### src/rtl/pc_seq_ctrl_pkg.sv
// Shared types and constants for the next-PC sequencer: FSM state encoding,
// npc source select codes and the default fetch/exception vectors.
package pc_seq_ctrl_pkg;

   localparam logic [31:0] DEF_RESET_VEC = 32'h0000_3000;
   localparam logic [31:0] DEF_EXC_VEC   = 32'h0000_4180;

   typedef enum logic [1:0] {
      RUN   = 2'd0,
      REDIR = 2'd1,
      HALT  = 2'd2
   } state_t;

   typedef enum logic [2:0] {
      SEL_PC4,
      SEL_BR,
      SEL_J,
      SEL_JR,
      SEL_EXC,
      SEL_EPC,
      SEL_HOLD
   } sel_t;

endpackage

### src/rtl/pc_seq_ctrl_npc_calc.sv
// Combinational target arithmetic and next-PC source mux. All sums wrap
// modulo 2^32; the select code alone decides which candidate reaches npc.
module pc_seq_ctrl_npc_calc
   import pc_seq_ctrl_pkg::*;
#(
   parameter logic [31:0] EXC_VEC = DEF_EXC_VEC
) (
   input  logic [31:0] pc,
   input  logic [15:0] br_imm,
   input  logic [25:0] j_idx,
   input  logic [31:0] jr_target,
   input  logic [31:0] epc,
   input  sel_t        sel,
   output logic [31:0] npc
);

   logic [31:0] pc4;
   logic [31:0] br_target;
   logic [31:0] j_target;

   assign pc4       = pc + 32'd4;
   // Word offset, sign-extended, then scaled to bytes.
   assign br_target = pc4 + {{14{br_imm[15]}}, br_imm, 2'b00};
   // Jump stays within the 256 MB region of the delay-slot address.
   assign j_target  = {pc4[31:28], j_idx, 2'b00};

   // Source mux driven by the controller's select code.
   always_comb begin
      unique case (sel)
         SEL_PC4:  npc = pc4;
         SEL_BR:   npc = br_target;
         SEL_J:    npc = j_target;
         SEL_JR:   npc = jr_target;
         SEL_EXC:  npc = EXC_VEC;
         SEL_EPC:  npc = epc;
         SEL_HOLD: npc = pc;
         default:  npc = pc;
      endcase
   end

endmodule

### src/rtl/pc_seq_ctrl.sv
// Next-PC sequencer: chooses the fetch source each cycle, drives the PC
// register load enable and fetch flush, and owns the EPC/EXL exception state.
module pc_seq_ctrl
   import pc_seq_ctrl_pkg::*;
#(
   parameter logic [31:0] RESET_VEC = DEF_RESET_VEC,
   parameter logic [31:0] EXC_VEC   = DEF_EXC_VEC
) (
   input  logic        clk,
   input  logic        rst_n,
   input  logic [31:0] pc,
   input  logic        stall,
   input  logic        br_taken,
   input  logic [15:0] br_imm,
   input  logic        j_req,
   input  logic [25:0] j_idx,
   input  logic        jr_req,
   input  logic [31:0] jr_target,
   input  logic        exc_req,
   input  logic        eret,
   input  logic        halt_req,
   output logic [31:0] npc,
   output logic        pc_we,
   output logic        flush,
   output logic [31:0] epc,
   output logic        exl,
   output logic        halted
);

   state_t      state;
   state_t      state_nxt;
   sel_t        sel;
   logic        we_c;
   logic        flush_c;
   logic        take_exc;
   logic        take_eret;
   logic [31:0] npc_calc;

   pc_seq_ctrl_npc_calc #(
      .EXC_VEC (EXC_VEC)
   ) u_npc_calc (
      .pc        (pc),
      .br_imm    (br_imm),
      .j_idx     (j_idx),
      .jr_target (jr_target),
      .epc       (epc),
      .sel       (sel),
      .npc       (npc_calc)
   );

   // Decode requests into a source select, enables and the next FSM state.
   // NOTE: every output gets a default first so no path leaves a latch.
   always_comb begin
      sel       = SEL_PC4;
      we_c      = 1'b1;
      flush_c   = 1'b0;
      state_nxt = state;
      take_exc  = 1'b0;
      take_eret = 1'b0;
      unique case (state)
         RUN: begin
            if (exc_req && !exl) begin
               sel       = SEL_EXC;
               flush_c   = 1'b1;
               take_exc  = 1'b1;
               state_nxt = REDIR;
            end else if (stall) begin
               sel  = SEL_HOLD;
               we_c = 1'b0;
            end else if (eret) begin
               sel       = SEL_EPC;
               flush_c   = 1'b1;
               take_eret = 1'b1;
               state_nxt = REDIR;
            end else if (jr_req) begin
               sel       = SEL_JR;
               flush_c   = 1'b1;
               state_nxt = REDIR;
            end else if (j_req) begin
               sel       = SEL_J;
               flush_c   = 1'b1;
               state_nxt = REDIR;
            end else if (br_taken) begin
               sel       = SEL_BR;
               flush_c   = 1'b1;
               state_nxt = REDIR;
            end else if (halt_req) begin
               sel       = SEL_HOLD;
               we_c      = 1'b0;
               state_nxt = HALT;
            end
         end
         REDIR: begin
            // Bubble cycle: wrong-path control flow is dropped, exceptions are not.
            flush_c = 1'b1;
            if (exc_req && !exl) begin
               sel       = SEL_EXC;
               take_exc  = 1'b1;
               state_nxt = REDIR;
            end else begin
               state_nxt = RUN;
            end
         end
         HALT: begin
            sel  = SEL_HOLD;
            we_c = 1'b0;
         end
         default: begin
            state_nxt = RUN;
         end
      endcase
   end

   // While reset is held the PC register sees the reset vector and no load.
   assign npc   = rst_n ? npc_calc : RESET_VEC;
   assign pc_we = rst_n & we_c;
   assign flush = rst_n & flush_c;

   // FSM state plus exception and halt registers, synchronous reset.
   // NOTE: sequential state uses non-blocking assignments only.
   always_ff @(posedge clk) begin
      if (!rst_n) begin
         state  <= RUN;
         epc    <= 32'h0;
         exl    <= 1'b0;
         halted <= 1'b0;
      end else begin
         state  <= state_nxt;
         halted <= (state_nxt == HALT);
         if (take_exc) begin
            epc <= pc;
            exl <= 1'b1;
         end else if (take_eret) begin
            exl <= 1'b0;
         end
      end
   end

endmodule

### config.mk
export PLATFORM = ihp-sg13g2
export DESIGN_NAME = pc_seq_ctrl
export DESIGN_NICKNAME = d
export VERILOG_FILES = /design/src/rtl/pc_seq_ctrl_pkg.sv /design/src/rtl/pc_seq_ctrl_npc_calc.sv /design/src/rtl/pc_seq_ctrl.sv
export SDC_FILE = /design/constraint.sdc
export NUM_CORES = 1
export LEC_CHECK = 0
export BUFFER_PORTS_ARGS = -buffer_cell sg13g2_buf_2
export CORE_AREA = 17 17 162 165
export CTS_BUF_LIST = sg13g2_buf_16
export DETAILED_ROUTE_END_ITERATION = 8
export DIE_AREA = 0 0 179 182
export PLACE_DENSITY_LB_ADDON = 0.08
export SETUP_SLACK_MARGIN = 0.05
export SLEW_MARGIN = 5
export SYNTH_ARGS = -nofsm -noshare
export SYNTH_HDL_FRONTEND = slang
export SYNTH_SLANG_ARGS = --single-unit
### constraint.sdc
create_clock -name clk -period 4.65 [get_ports clk]
set_clock_uncertainty 0.15 [all_clocks]
set_input_delay 1.395 -clock clk [delete_from_list [all_inputs] [get_ports clk]]
set_output_delay 1.395 -clock clk [all_outputs]
set_load 0.005 [all_outputs]
# Word level (Yosys, flattened, before mapping)
# Index checks and enable logic that the tools add are counted.
# W data, S select, Z words.
word_totals:
  inputBits: 115
  word_cells: 65
  regBits: 36
op_classes:
  addsub: 2
  muxes: 43
  n_eq_ne: 8
  n_bitwise: 2
  reduce_logical: 6
ops:
  columns: ["cell", "count"]
  rows:
  - ["$pmux W32 S6", 1]
  - ["$add A32 B3 Y32 const B", 1]
  - ["$add A32 B32 Y32", 1]
  - ["$mux W32", 1]
  - ["$mux W3", 8]
  - ["$mux W1", 22]
  - ["$mux W2", 7]
  - ["$pmux W3 S3", 1]
  - ["$eq A3 B2 Y1 const B", 2]
  - ["$eq A3 B3 Y1 const B", 2]
  - ["$pmux W2 S3", 1]
  - ["$eq A2 B2 Y1 const B", 2]
  - ["$pmux W1 S2", 2]
  - ["$eq A3 B1 Y1 const B", 1]
  - ["$logic_not A3 Y1", 1]
  - ["$and A1 B1 Y1", 2]
  - ["$eq A2 B1 Y1 const B", 1]
  - ["$logic_not A2 Y1", 1]
  - ["$reduce_bool A2 Y1", 1]
  - ["$reduce_or A2 Y1", 1]
  - ["$logic_and A1 B1 Y1", 1]
  - ["$logic_not A1 Y1", 1]

# Depth between registers and ports, before layout
# Gate-level depths: netlist of the first run.
logic_depth:
  ltp_word: 11
  ltp_mapped: 17

# Hierarchy
# A second synthesis of the first run with hierarchy kept.
unflattened:
  cells_unflattened: 913
  area_unflattened_um2: 11072.7
by_module_without_submodules:
  columns: ["module", "instances", "cells_each", "area_per_inst_um2", "seq_area_each_um2"]
  rows:
  - ["pc_seq_ctrl_npc_calc", 1, 696, 7496.5, 0.0]
  - ["pc_seq_ctrl", 1, 217, 3576.2, 1714.6]

# Worst setup path before layout of the first run
# OpenSTA, ideal clock, no wires.
synth_path:
  path_type: "input to output"
  start: "input port pc[5]"
  end: "output port npc[31]"
  n_path_buf: 6
  required_time_ns: 3.105
  path_slack_ns: -0.297
  stages: 17
  t_arrival_ns: 3.402
  path_cell_list: "buf_8 nand4_1 buf_4 or4_1 buf_2 or4_1 buf_2 nor2_1 buf_2 and4_1 buf_2 xnor2_1 nor4_1 nand3_1 xnor2_1 a21o_1 o21ai_1"
synth_via:
  elab_chain_len: 4
synth_lines:
  columns: ["element", "line", "rtl"]
  rows:
  - ["from (decl)", "pc_seq_ctrl.sv:11", "input logic [31:0] pc,"]
  - ["$add A32 B3 Y32 (*)", "pc_seq_ctrl_npc_calc.sv:21", "assign pc4 = pc + 32'd4;"]
  - ["$add A32 B32 Y32", "pc_seq_ctrl_npc_calc.sv:23", "assign br_target = pc4 + {{14{br_imm[15]}}, br_imm, 2'b00};"]
  - ["$pmux W32 S6 (*)", "pc_seq_ctrl_npc_calc.sv:29", "unique case (sel)"]
  - ["$mux W32 (*)", "pc_seq_ctrl.sv:115", "assign npc = rst_n ? npc_calc : RESET_VEC;"]
  - ["to (decl)", "pc_seq_ctrl.sv:22", "output logic [31:0] npc,"]
# Every way passes the cells marked *; elsewhere a longest branch is shown, timed or not.

# Worst setup path after layout of the first run
layout_path:
  start: "input port pc[5]"
  end: "output port npc[23]"
# Same word-level chain as after synthesis.

==> metrics list, run 1 <==
- The run finished, with violations left.
* Violated checks: setup timing
* Insertion delay to the later sink of the worst-skew pair: 0.16 ns
* Number of sinks handled by clock tree synthesis: 35
* Psw: 0.3876 mW
- Fraction of power spent switching nets: 0.2944
* Post-route minimum period: 5.058 ns
- Placed wire-length estimate: 29,050 microns
- In this run the worst path has a maximum fanout of 8.
- CP endpoint kind: primary output
- Diode insertion count for antenna repair: 0
- Top cell type's share of synthesized area: 0.1629
- For this design the static power due to leakage is 448.1 nW.
* Flop and latch count out of synthesis: 35
- # DRC: 0
* Distinct cells, synth: 32
- STA puts the critical path data required time at 3.11 ns.
- Final hold violations: 0
* Buffers on Ports: 182
- Number of top-level pins: 183
- The first global-routing pass estimated 53,580 microns of wire.
- PnR Total Power: 1.316 mW
- Largest vdd supply drop: 0.001889 V
* Fraction of layout cells with a size suffix above 1: 0.2099
* Final period util: 1.088
- Min-Delay Path Depth: 2
- In the global route stage, overall resource usage came out at 0.1408.
* Cts bufs inserted: 9
* CORE AREA: 20,750 sq um
* Unrepaired setup endpoints after global routing: yes
- The pre-antenna-repair detailed-routing pass consisted of 5 iterations.
- # setup viols final: 24
- The floorplan step set the die width to 179 microns.
- The floorplan step set the die height to 182 microns.
- Summing every instance area after synthesis gives 10,530 sq um.
* Mapped Avg Cell Area: 11.09 sq um
- In the final timing run, aggregate negative setup slack is -5.190 ns.
- Root buffer selected by CTS: buf_16
- In this run the power density over the cells is 88.86 nW/um^2.
- Slew Limit Fails: 0
* Clock network power share: 0.299
- Well Taps: 0
- In this run the core area contains 38 standard-cell rows.
- Die Area: 32,580 sq um
* Maximum number of pins on one net before global-route repair: 9
* Cells after synthesis: 949
* Routed vias: 8,452
- The number of max-fanout violations in the final report is 0.
- After detailed routing, the average wire length per cell comes to 25.67 microns.
* Hold worst-path end: epc[3]
* Starting utilization of the core area: 0.5072
* Post-synthesis cell type with the largest combined area: dfrbpq_1
* Drt initial violations: 661
* Syn. warnings: 1
- Maximum count of clock buffers along a single path: 2
* Hold_buf cts: 0
* Initial antenna violation count: 0
- Measured in cells, the most critical reg-to-reg path has a length of 10.
- Vias in the first global route: 8,244
* Worst R2R End: exl
- Ranking of synthesized cells by area: dfrbpq_1 16%, o21ai_1 10%, a21oi_1 8.8%
- In this run the tightest slew margin relative to its limit is 0.8150.
* Vias per cell: 6.138
- The net count of the finished layout is 1,489.
- The critical path is of the in -> out type.
- Hold crit path type: reg -> reg
* Combinational Power Share: 0.366
* CTS H-Tree Depth: 3
- For this run, the top clock speed supported by timing is 197.7 MHz.
* Weighted congestion at the end of routability-driven global placement: 0.5473
* Launch point of the worst hold path: epc[3]
- After layout, the worst setup slack is -0.4076 ns.
- Worst hold slack after final layout: 0.1669 ns
* Fill count: 1,149
- The worst register-to-register path has a setup slack of 2.94 ns.
- Post-synthesis sequential area ratio: 0.1629
- Of the total power, registers draw 0.335.
- Reg2Reg Launch Point: halted
* Synthesis-to-layout area growth: 40.73%
- Final antenna-violating net count: 0
- TritonCTS built the clock tree.
- Tightest Pin Transition: 0.4639 ns
* Dpl ws: -0.3467 ns
- After clock tree synthesis, the clock-pin slew on the worst setup and hold paths is 0.02 ns.
* Startpoint type of the worst setup path: input port
- Routed wire length: 35,350 microns
* Total grt overflow: 0
- Data on the critical path arrives at its endpoint at 3.51 ns.
- Number of max-cap violations: 0
- Cell internal power was estimated by the tool at 0.9283 mW.
cells by family (layout without fill, tap and decap cells):
| kind of cell | after synthesis | after routing | share of synthesized area |
|---|---|---|---|
| and+or+nand+nor | 376 | 376 | 0.3134 |
| AOI/OAI and AO/OA | 320 | 320 | 0.3093 |
| buffers and inverters | 134 | 528 | 0.09293 |
| xor gates and xnor gates | 65 | 65 | 0.08965 |
| DFF | 35 | 35 | 0.1629 |
| muxes | 18 | 18 | 0.03103 |
| other | 1 | 35 | 0.0006896 |
synthesized netlist by cell type, drive strengths merged:
master,number
a21oi,104
or3,3
inv,28
or4,4
and3,13
nor3,41
nand3,34
a221oi,33
a22oi,38
xor2,18
nand2,106
a21o,26
and4,8
buf,106
and2,20
dfrbpq,35
tiehi,1
nor2b,12
xnor2,47
nand4,18
or2,9
nand2b,15
mux2,18
nor2,79
o21ai,119
nand3b,5
nor4,9
cell type report:
| type | instances | area (sq um) | share of cell area |
|---|---|---|---|
| multi-input cells | 779 | 7989 | 0.5393 |
| repair buffers | 486 | 4267 | 0.2881 |
| flip-flops and latches | 35 | 1715 | 0.1158 |
| clock buffers | 9 | 408.2 | 0.02756 |
| tie cells | 35 | 254.0 | 0.01715 |
| inverters | 28 | 152.4 | 0.01029 |
| clock inverters | 5 | 27.22 | 0.001837 |
layout by cell type, fill, tap and decap left out, types with 11 or more instances in the layout:
cell type,n
buf_1,248
buf_2,217
o21ai_1,119
nand2_1,102
a21oi_1,92
nor2_1,69
xnor2_1,47
a22oi_1,38
nor3_1,37
dfrbpq_1,35
tiehi,35
nand3_1,34
inv_1,33
a221oi_1,33
a21o_1,25
nand4_1,18
xor2_1,18
and2_1,18
mux2_1,18
buf_8,18
nand2b_1,14
and3_1,12
a21oi_2,12
nor2b_1,11
metal layers:
metal	vias up	routed length [microns]	track usage
Metal4	6	2615	0.006194
Metal3	399	16430	0.2355
Metal2	3840	16260	0.3306
Metal1	4207	-	-
Metal5	-	41	0
stage by stage:
step / util / cell area (sq um) / cells
4_1_cts: 0.7033 / 14600 / 1360
3_3_place_gp: 0.6616 / 13730 / 1322
6_report: 0.7138 / 14810 / 1377
2_1_floorplan: - / 10950 / 983
3_5_place_dp: 0.6616 / 13730 / 1322
5_1_grt: 0.7138 / 14810 / 1377
sequential cells by signal (all words and copies together), names as in the netlist:
register	count
epc	32
halted	1
state	1
exl	1
critical path, cell delays in order:
cell and delay, ns:
buf_16 0.05, nand4_1 0.11, buf_4 0.12, buf_8 0.08, nor4_2 0.19, buf_1 0.13, xnor2_1 0.12, buf_2 0.12
nor2_2 0.03, a21o_1 0.12, a21o_1 0.13, o21ai_1 0.17, buf_8 0.14, buf_1 0.08, mux2_1 0.17, xor2_1 0.10
a221oi_1 0.13, nor2_1 0.06, buf_2 0.08
what timing repair did:
| action | 4_1_cts | 5_1_grt |
|---|---|---|
| resized for setup | 40 | 27 |
| pin swaps | 49 | 40 |
| setup buffers | 25 | 17 |
| setup endpoints to repair | 23 | 31 |
power groups by stage:
stage	Combinational, mW	Clock [mW]	Sequential [mW]
4_1_cts	0.465	0.395	0.441
5_1_grt	0.527	0.408	0.442
3_3_place_gp	0.441	0	0.443
6_report	0.482	0.394	0.441
3_5_place_dp	0.446	0	0.443
2_1_floorplan	0.260	0	0.440
worst max-delay path by stage:
stage               start  endpoint  slack [ns]  cells past startpoint
floorplan           pc[4]   npc[31]       -0.15                     17
global placement    pc[5]   npc[20]       -0.30                     15
detailed placement  pc[2]   npc[24]       -0.35                     17
CTS                 pc[5]   npc[19]       -0.30                     17
global route        pc[5]   npc[23]       -0.55                     19
finish              pc[5]   npc[23]       -0.41                     19
Power figures use the tool's default switching activity.
==> run 2, diff against run 1 <==
- CELL_PAD_IN_SITES_DETAIL_PLACEMENT: not set -> 2
- CELL_PAD_IN_SITES_GLOBAL_PLACEMENT: not set -> 2
- CORE_AREA: 17 17 162 165 -> 17 17 211 214
- DIE_AREA: 0 0 179 182 -> 0 0 228 231
- SYNTH_HIERARCHICAL: not set -> 1
==> run 2 against run 1 <==
Net effect: the flow still finishes with violations (setup timing); first-iteration DRC count shrank 43%; clock power grew 11%; hold slack gained 0.014 ns; sequential power is essentially flat; sequential cell count is the same; core utilization shrank 29 points; cell count grew 4.6%; global-route usage shrank 2.7 points; highest routed layer is now Metal4.
==> metrics list, run 2 <==
* Run status: finished, violations left
* Violated checks: setup timing
* R2r worst-path depth: 7 (-3)
* Syn. warnings: 4 (+3)
- Number of max-fanout violations in the final report: 0 (unchanged)
- Placed wire-length estimate: 37,650 microns (+30%)
- The global-route usage over all layers came to 0.1135 (-0.02734).
- The sum of routed wire segments on Metal2 was 24,230 microns (+49%).
- Power Internal: 0.9525 mW (+2.6%)
- The final count of hold timing violations was 0 (unchanged).
- Routed wirelength normalized by instance count: 32.12 microns (+25%)
* Sequential Power Share: 0.316 (-0.019)
- Final instance count without filler cells: 1,441 (+4.6%)
- The register with the most flip-flops in the final layout is epc.
- The Metal3 layer wire length in the routed design is 21,140 microns (+29%).
- The per-cell via count in the routed design came to 5.872 (-4.3%).
* Worst path slowest cell: xnor2_1
- The leakage component of the power came to 1386 nW (+210%).
- CP endpoint kind: primary output
* Most used flip-flop cell after synthesis: dfrbpq_1
* Post-synthesis cell type with the largest combined area: dfrbpq_1
* Psw: 0.4398 mW (+13%)
- The y dimension of the die is 231 microns (+27%).
* Initial antenna violation count: 0 (unchanged)
* Flip-flop count of the largest register after layout: 32 (unchanged)
* Mapped Avg Cell Area: 12.13 sq um (+9.4%)
- The required time at the worst-slack endpoint is 3.11 ns (about the same).
* Worst hold slack after final layout: 0.1807 ns (+0.01377 ns)
* Fraction of layout cells with a size suffix above 1: 0.2720 (+0.06216)
- Drt initial violations: 378 (-43%)
- The proportion of netlist area held by the largest area contributor is 0.1548 (-0.008075).
- The maximum fanout count along the critical path came to 5 (-3).
- The maximum operating frequency was 192.9 MHz (-2.4%).
- Most frequent cells in the layout: 297 x buf_1, 228 x buf_2, 102 x o21ai_1, 67 x nand2_1, 63 x a22oi_1
- Insertion delay to the later sink of the worst-skew pair: 0.17 ns (about the same)
* Clock tree from TritonCTS: done
- Min-Delay Path Depth: 2 (unchanged)
- Root buffer selected by CTS: buf_16
* Reg2Reg Launch Point: exl
- By startpoint and endpoint, the worst setup path is classified as in -> out.
* Highest metal layer with signal wires: Metal4
- The utilization after layout was 0.4266 (-0.2872).
- The total power density per cell area is 87.60 nW/um^2 (-1.4%).
- The number of nets in the layout came to 1,553 (+4.3%).
- Number of top-level pins: 183 (unchanged)
* Combinational Power Share: 0.371 (+0.005)
- The number of buffers inserted during clock tree synthesis came to 9 (unchanged).
- Starting utilization of the core area: 0.2970 (-0.2102)
- Among the stages of the critical path, the cell type that occurs most often is buf_1.
- Top cells by instance count after synthesis: 102 x o21ai_1, 73 x nand2_1, 63 x a22oi_1, 61 x a21oi_1, 59 x nor2_1
- Hold crit path type: reg -> reg
* Max-slew headroom at the worst pin: 0.8449 (+0.02989)
- The maximum number of pins on one net before global-route repair came to 9 (unchanged).
- The remaining global-route overflow was 0 (unchanged).
- Cell area after layout: 15,910 sq um (+7.4%)
* Routed wire length: 46,290 microns (+31%)
- The count of inserted antenna diode cells is 0 (unchanged).
- The number of global-route vias before repair came to 9,085 (+10%).
* Dpl cells: 1,357 (+2.6%)
* Flop and latch count out of synthesis: 35 (unchanged)
- The routed length on Metal4 is 921 microns (-65%).
- Die Area: 52,670 sq um (+62%)
* Final antenna-violating net count: 0 (unchanged)
* Ranking of synthesized cells by area: dfrbpq_1 15%, o21ai_1 8.4%, xnor2_1 7.5%
* Most common library cell in the layout ignoring fill and taps: buf_1
- The data arrival time of the critical path came to 3.64 ns (+0.13 ns).
- Synthesized cell area: 11,080 sq um (+5.2%)
* Global-route wire length before repair: 68,330 microns (+28%)
* Synthesis-to-layout area growth: 43.64%
* Post-place instance area: 14,380 sq um (+4.8%)
- The placeable core region came to 37,290 sq um (+80%).
- The iteration count of the initial detailed-routing pass is 4 (-1).
* Clock transition at the register clock pins on the worst setup and hold paths after CTS: 0.03 ns (about the same)
- Register-to-register setup slack: 3.00 ns (+0.06 ns)
* Cell with the most instances after synthesis: o21ai_1
- The buffering stage count on the worst path with inverters included came to 19 (+11).
* Clock network power share: 0.313 (+0.014)
- The number of instances in the synthesized netlist was 913 (-3.8%).
- Number of max-cap violations: 0 (unchanged)
* Launch point of the worst hold path: epc[22]
- The number of setup violations in the final report is 23 (-4.2%).
* Final period util: 1.115 (+0.02720)
- The minimum clock period after layout came to 5.184 ns (+0.1265 ns).
- Weighted congestion at the end of routability-driven global placement: 0.5472 (about the same)
* Maximum count of clock buffers along a single path: 2 (unchanged)
- The placement row count was 51 (+34%).
* Unrepaired setup endpoints after global routing: yes
- Dpl ws: -0.5251 ns (-0.1784 ns)
- Critical path's top delay family: buffers and inverters
- The number of max-slew violations in the final report came to 0 (unchanged).
- The total vias in the final route was 8,461 (+0.11%).
- STA classifies the critical path startpoint as an input port.
* CTS H-Tree Depth: 3 (unchanged)
- Die width: 228 microns (+27%)
- The worst stage delay on the critical path came to 0.16 ns (-0.03 ns).
* # DRC: 0 (unchanged)
- Hold worst-path end: epc[22]
- The setup slack of the critical path after layout is -0.5340 ns (-0.1265 ns).
- Tightest Pin Transition: 0.3889 ns (-0.07494 ns)
- Post-synthesis sequential area ratio: 0.1548 (-0.008075)
- The share of total power consumed by net switching was 0.3156 (+0.02112).
* Distinct cells, synth: 42 (+31%)
* Number of sinks handled by clock tree synthesis: 35 (unchanged)
- Largest vdd supply drop: 0.003316 V (+76%)
* Buffers on Ports: 182 (unchanged)
- The number of tap instances came to 0 (unchanged).
* Worst R2R End: epc[13]
==> run 2: timing repair <==
action	in CTS	in global routing
setup buffers	52	24
endpoints found under the setup margin	22	28
hold buffers	0	0
cloned	0	0
resized for setup	39	35
pin swaps	58	42
==> run 2: logic make-up (layout without fill, tap and decap cells) <==
family          Yosys count  count (layout)  synth area share
xor+xnor                 68              68           0.08914
buf+inv                 121             615            0.1298
mux                      19              19           0.03130
other cells               1              35         0.0006554
simple gates            384             384            0.3235
flops                    35              35            0.1548
compound gates          285             285            0.2708
==> run 2: area by class of cell <==
type	instances	area (sq um)
Clock inverter	5	27.22
Multi-Input combinational cell	756	8056
Tie cell	35	254.0
Clock buffer	9	408.2
Fill cell	2729	21380
Sequential cell	35	1715
Inverter	32	179.6
Timing Repair Buffer	569	5269
==> run 2: power by group through the flow <==
stage	sequential, mW	combinational [mW]	clock, mW
2_1_floorplan	0.440	0.267	0
3_3_place_gp	0.443	0.459	0
3_5_place_dp	0.444	0.468	0
4_1_cts	0.440	0.495	0.442
5_1_grt	0.442	0.566	0.456
6_report	0.440	0.517	0.436
==> run 2: how the worst max path moves through the flow <==
stage               cells after the start      end   start  slack [ns]
detailed placement                     17  npc[26]   pc[8]       -0.53
finish                                 27   npc[8]   pc[2]       -0.53
CTS                                    17  npc[26]   pc[5]       -0.48
global route                           18  npc[26]   pc[8]       -0.70
global placement                       17  npc[19]   pc[8]       -0.49
floorplan                              15  npc[28]  pc[11]       -0.17
==> run 2: worst reg2reg max path, stage by stage, from the launching register on <==
cell      delay [ns]
dfrbpq_1        0.19
nand2b_1        0.12
nor2_2          0.09
buf_1           0.15
buf_1           0.25
buf_1           0.38
nand2_2         0.12
a21oi_2         0.07
==> run 2: per-stage QoR <==
| stage | TNS (ns) | total power [mW] |
|---|---|---|
| 4_1_cts | -6.636 | 1.378 |
| 3_5_place_dp | -7.788 | 0.9113 |
| 5_1_grt | -12.78 | 1.464 |
| 3_3_place_gp | -6.846 | 0.9025 |
| 6_report | -8.412 | 1.394 |
| 2_1_floorplan | -0.8164 | 0.7073 |
==> run 2: layer usage <==
metal   vias up  GRT usage
Metal1     4277          -
Metal2     4037     0.2726
Metal3      147     0.1881
Metal4        0  0.0005680
Metal5        -          0
==> run 3, diff against run 2 <==
- CORE_AREA: 17 17 211 214 -> 17 17 233 193
- DIE_AREA: 0 0 228 231 -> 0 0 250 210
==> run 3 against run 2 <==
Net effect: the run still ends with setup timing unresolved; critical path type unchanged; register-to-register slack improved by 0.03 ns; via count is 0.34% lower; first-iteration DRC count up 23%; critical endpoint is now npc[27]; power grew 0.36%; sequential power about the same; non-clock buffer count shrank 7; critical path depth down 7.
==> metrics list, run 3 (synthesis results as in run 2) <==
- In the layout the commonest cells are 281 x buf_1, 241 x buf_2, 102 x o21ai_1, 67 x nand2_1, 63 x a22oi_1.
- The number of setup violations in the final report is 22 (-4.3%).
- Vias in the first global route: 9,259 (+1.9%)
* Die Area: 52,500 sq um (-0.32%)
- The wire length of the first global-routing pass was 70,150 microns (+2.7%).
* Initial DRT Pass Iterations: 4 (unchanged)
* Diode insertion count for antenna repair: 0 (unchanged)
- Final period util: 1.115 (about the same)
- Count of buffering cells on the critical path with inverters included: 8 (-11)
- Tightest Pin Transition: 0.3431 ns (-0.04586 ns)
* CP endpoint kind: primary output
- The worst stage delay on the critical path is 0.20 ns (+0.04 ns).
- The flip-flop count of the largest register, all copies and words added is 32 (unchanged).
- Post-route minimum period: 5.183 ns (-0.0006300 ns)
* Initial antenna violation count: 0 (unchanged)
* Startpoint type of the worst setup path: input port
- Relative to the synthesized area, the layout overhead comes to 43.84%.
- The number of tap instances was 0 (unchanged).
* Unrepaired setup endpoints after global routing: yes
- The total vias in the final route came to 8,432 (-0.34%).
- The iteration-0 DRC count of the detailed router came to 466 (+23%).
- The post-route antenna net violation count came to 0 (unchanged).
* Root buffer selected by CTS: buf_16
- The number of max-slew violations in the final report was 0 (unchanged).
- On the critical path, the stage with the largest delay is an instance of a221oi_1.
- The top-level I/O count was 183 (unchanged).
- The final count of hold timing violations was 0 (unchanged).
* Data arrival time of the critical path: 3.64 ns (about the same)
- Slack of the critical path: -0.5334 ns (+0.0006300 ns)
* Critical path's top delay family: buffers and inverters
- Routed wirelength normalized by instance count: 33.19 microns (+3.3%)
* Tot GR Track Use: 0.1171 (+0.003680)
- The most numerous cell type found on the critical path is buf_2.
* Most common library cell in the layout ignoring fill and taps: buf_1
- Flip-flop and latch area: 1715 sq um (unchanged)
* Number of max-fanout violations in the final report: 0 (unchanged)
- The DRC violations left was 0 (unchanged).
- Fill count: 2,779 (+1.8%)
- Chip height: 210 microns (-9.1%)
* Data required time at the worst endpoint: 3.11 ns (about the same)
- Cts bufs inserted: 9 (unchanged)
- # nets final: 1,546 (-0.45%)
- Number of max-cap violations: 0 (unchanged)
- Maximum count of clock buffers along a single path: 2 (unchanged)
- Die width: 250 microns (+9.6%)
* Violated checks: setup timing
- The remaining global-route overflow is 0 (unchanged).
* Critical setup path kind: in -> out
- Maximum number of pins on one net before global-route repair: 9 (unchanged)
* Power per unit of standard cell area: 87.80 nW/um^2 (+0.23%)
- Routed wire length: 47,600 microns (+2.8%)
- Weighted congestion at the end of routability-driven global placement: 0.5300 (-3.1%)
* Max-slew headroom at the worst pin: 0.8632 (+0.01829)
* Insertion delay to the later sink of the worst-skew pair: 0.17 ns (about the same)
- Static leakage: 1388 nW (about the same)
- The placeable core region is 37,470 sq um (+0.49%).
* Run status: finished, violations left
* Largest vdd supply drop: 0.001540 V (-54%)
* Number of sinks handled by clock tree synthesis: 35 (unchanged)
- The worst setup slack for register-to-register paths was 3.03 ns (+0.03 ns).
- Number of standard-cell rows in the floorplan: 46 (-9.8%)
- PnR Total Power: 1.399 mW (+0.36%)
- The area of the multi-input gates is 8076 sq um (+0.25%).
- The fraction of layout instances using a drive strength above 1 came to 0.2803 (+0.008301).
- Clock tree from TritonCTS: done
- CP Cell Sequence: buf_16 > nand4_1 > buf_4 > buf_8 > buf_16 > nor3_2 > xnor2_1 > buf_2 > o21ai_1 > nand4_1 > a221oi_1 > buf_2 > a221oi_1 > buf_4 > and3_1 > a22oi_1 > xnor2_1 > o21ai_1 > and2_1 > buf_2
- Register with the highest flop count: epc
- Starting utilization of the core area: 0.2955 (-0.001452)
- The maximum operating frequency came to 192.9 MHz (about the same).
- The per-cell via count in the routed design was 5.880 (+0.14%).
- The utilization after layout was 0.4251 (-0.001505).
- Clock transition at the register clock pins on the worst setup and hold paths after CTS: 0.02 ns (about the same)
* Maximum fanout along the worst path: 6 (+1)
* CTS H-Tree Depth: 3 (unchanged)
* Hold_buf cts: 0 (unchanged)
- Hold crit path type: reg -> reg
- The number of I/O port buffers is 182 (unchanged).
* Placed wire-length estimate: 38,180 microns (+1.4%)
## run 3: worst paths after layout
kind              startpoint  endpoint  depth (start not counted)
hold / removal       epc[25]   epc[25]                          2
setup / recovery       pc[6]   npc[27]                         20
hold reg to reg      epc[25]   epc[25]                          2
setup reg to reg         exl   epc[11]                          6
## run 3: report_power, final
group	switching, mW	total, mW	internal, mW
Clock	0.149	0.434	0.285
Sequential	0.0106	0.440	0.430
Combinational	0.285	0.524	0.239
## run 3: stage by stage
step	hold WS, ns	instance area (sq um)	instances	setup TNS, ns	setup WS, ns
floorplan	0.1530	11390	947	-0.8164	-0.1718
global placement	0.1602	14320	1356	-7.308	-0.4582
detailed placement	0.1687	14320	1356	-8.980	-0.5441
CTS	0.1771	15630	1439	-8.153	-0.4713
global route	0.2004	15930	1434	-11.97	-0.7349
finish	0.1737	15930	1434	-8.383	-0.5334
## run 3: per-layer routing
| layer | GRT usage | wire, microns | up-vias |
|---|---|---|---|
| Metal4 | 0.003915 | 963 | 0 |
| Metal3 | 0.1973 | 21930 | 119 |
| Metal2 | 0.2744 | 24700 | 4056 |
| Metal5 | 0 | 0 | - |
| Metal1 | - | - | 4257 |
## run 3: what timing repair did
item                       4_1_cts  5_1_grt
gates cloned                     0        0
hold endpoints to repair         0        0
pin swaps                       55       55
resized for setup               50       51
setup buffers                   84       23
setup endpoints to repair       28       31
## run 3: cell type report
cell class | instances | share of cell area
multi-input cells | 756 | 0.5069
repair buffers | 562 | 0.3309
flip-flops and latches | 35 | 0.1076
clock buffers | 9 | 0.02563
tie cells | 35 | 0.01595
inverters | 32 | 0.01128
clock inverters | 5 | 0.001708
## run 3: worst register-to-register path: stages (launching register included)
cell and delay, ns:
dfrbpq_1 0.20, nand2b_1 0.12, nor2_2 0.17, buf_1 0.32, buf_1 0.33, nand2_2 0.13
a21oi_2 0.07
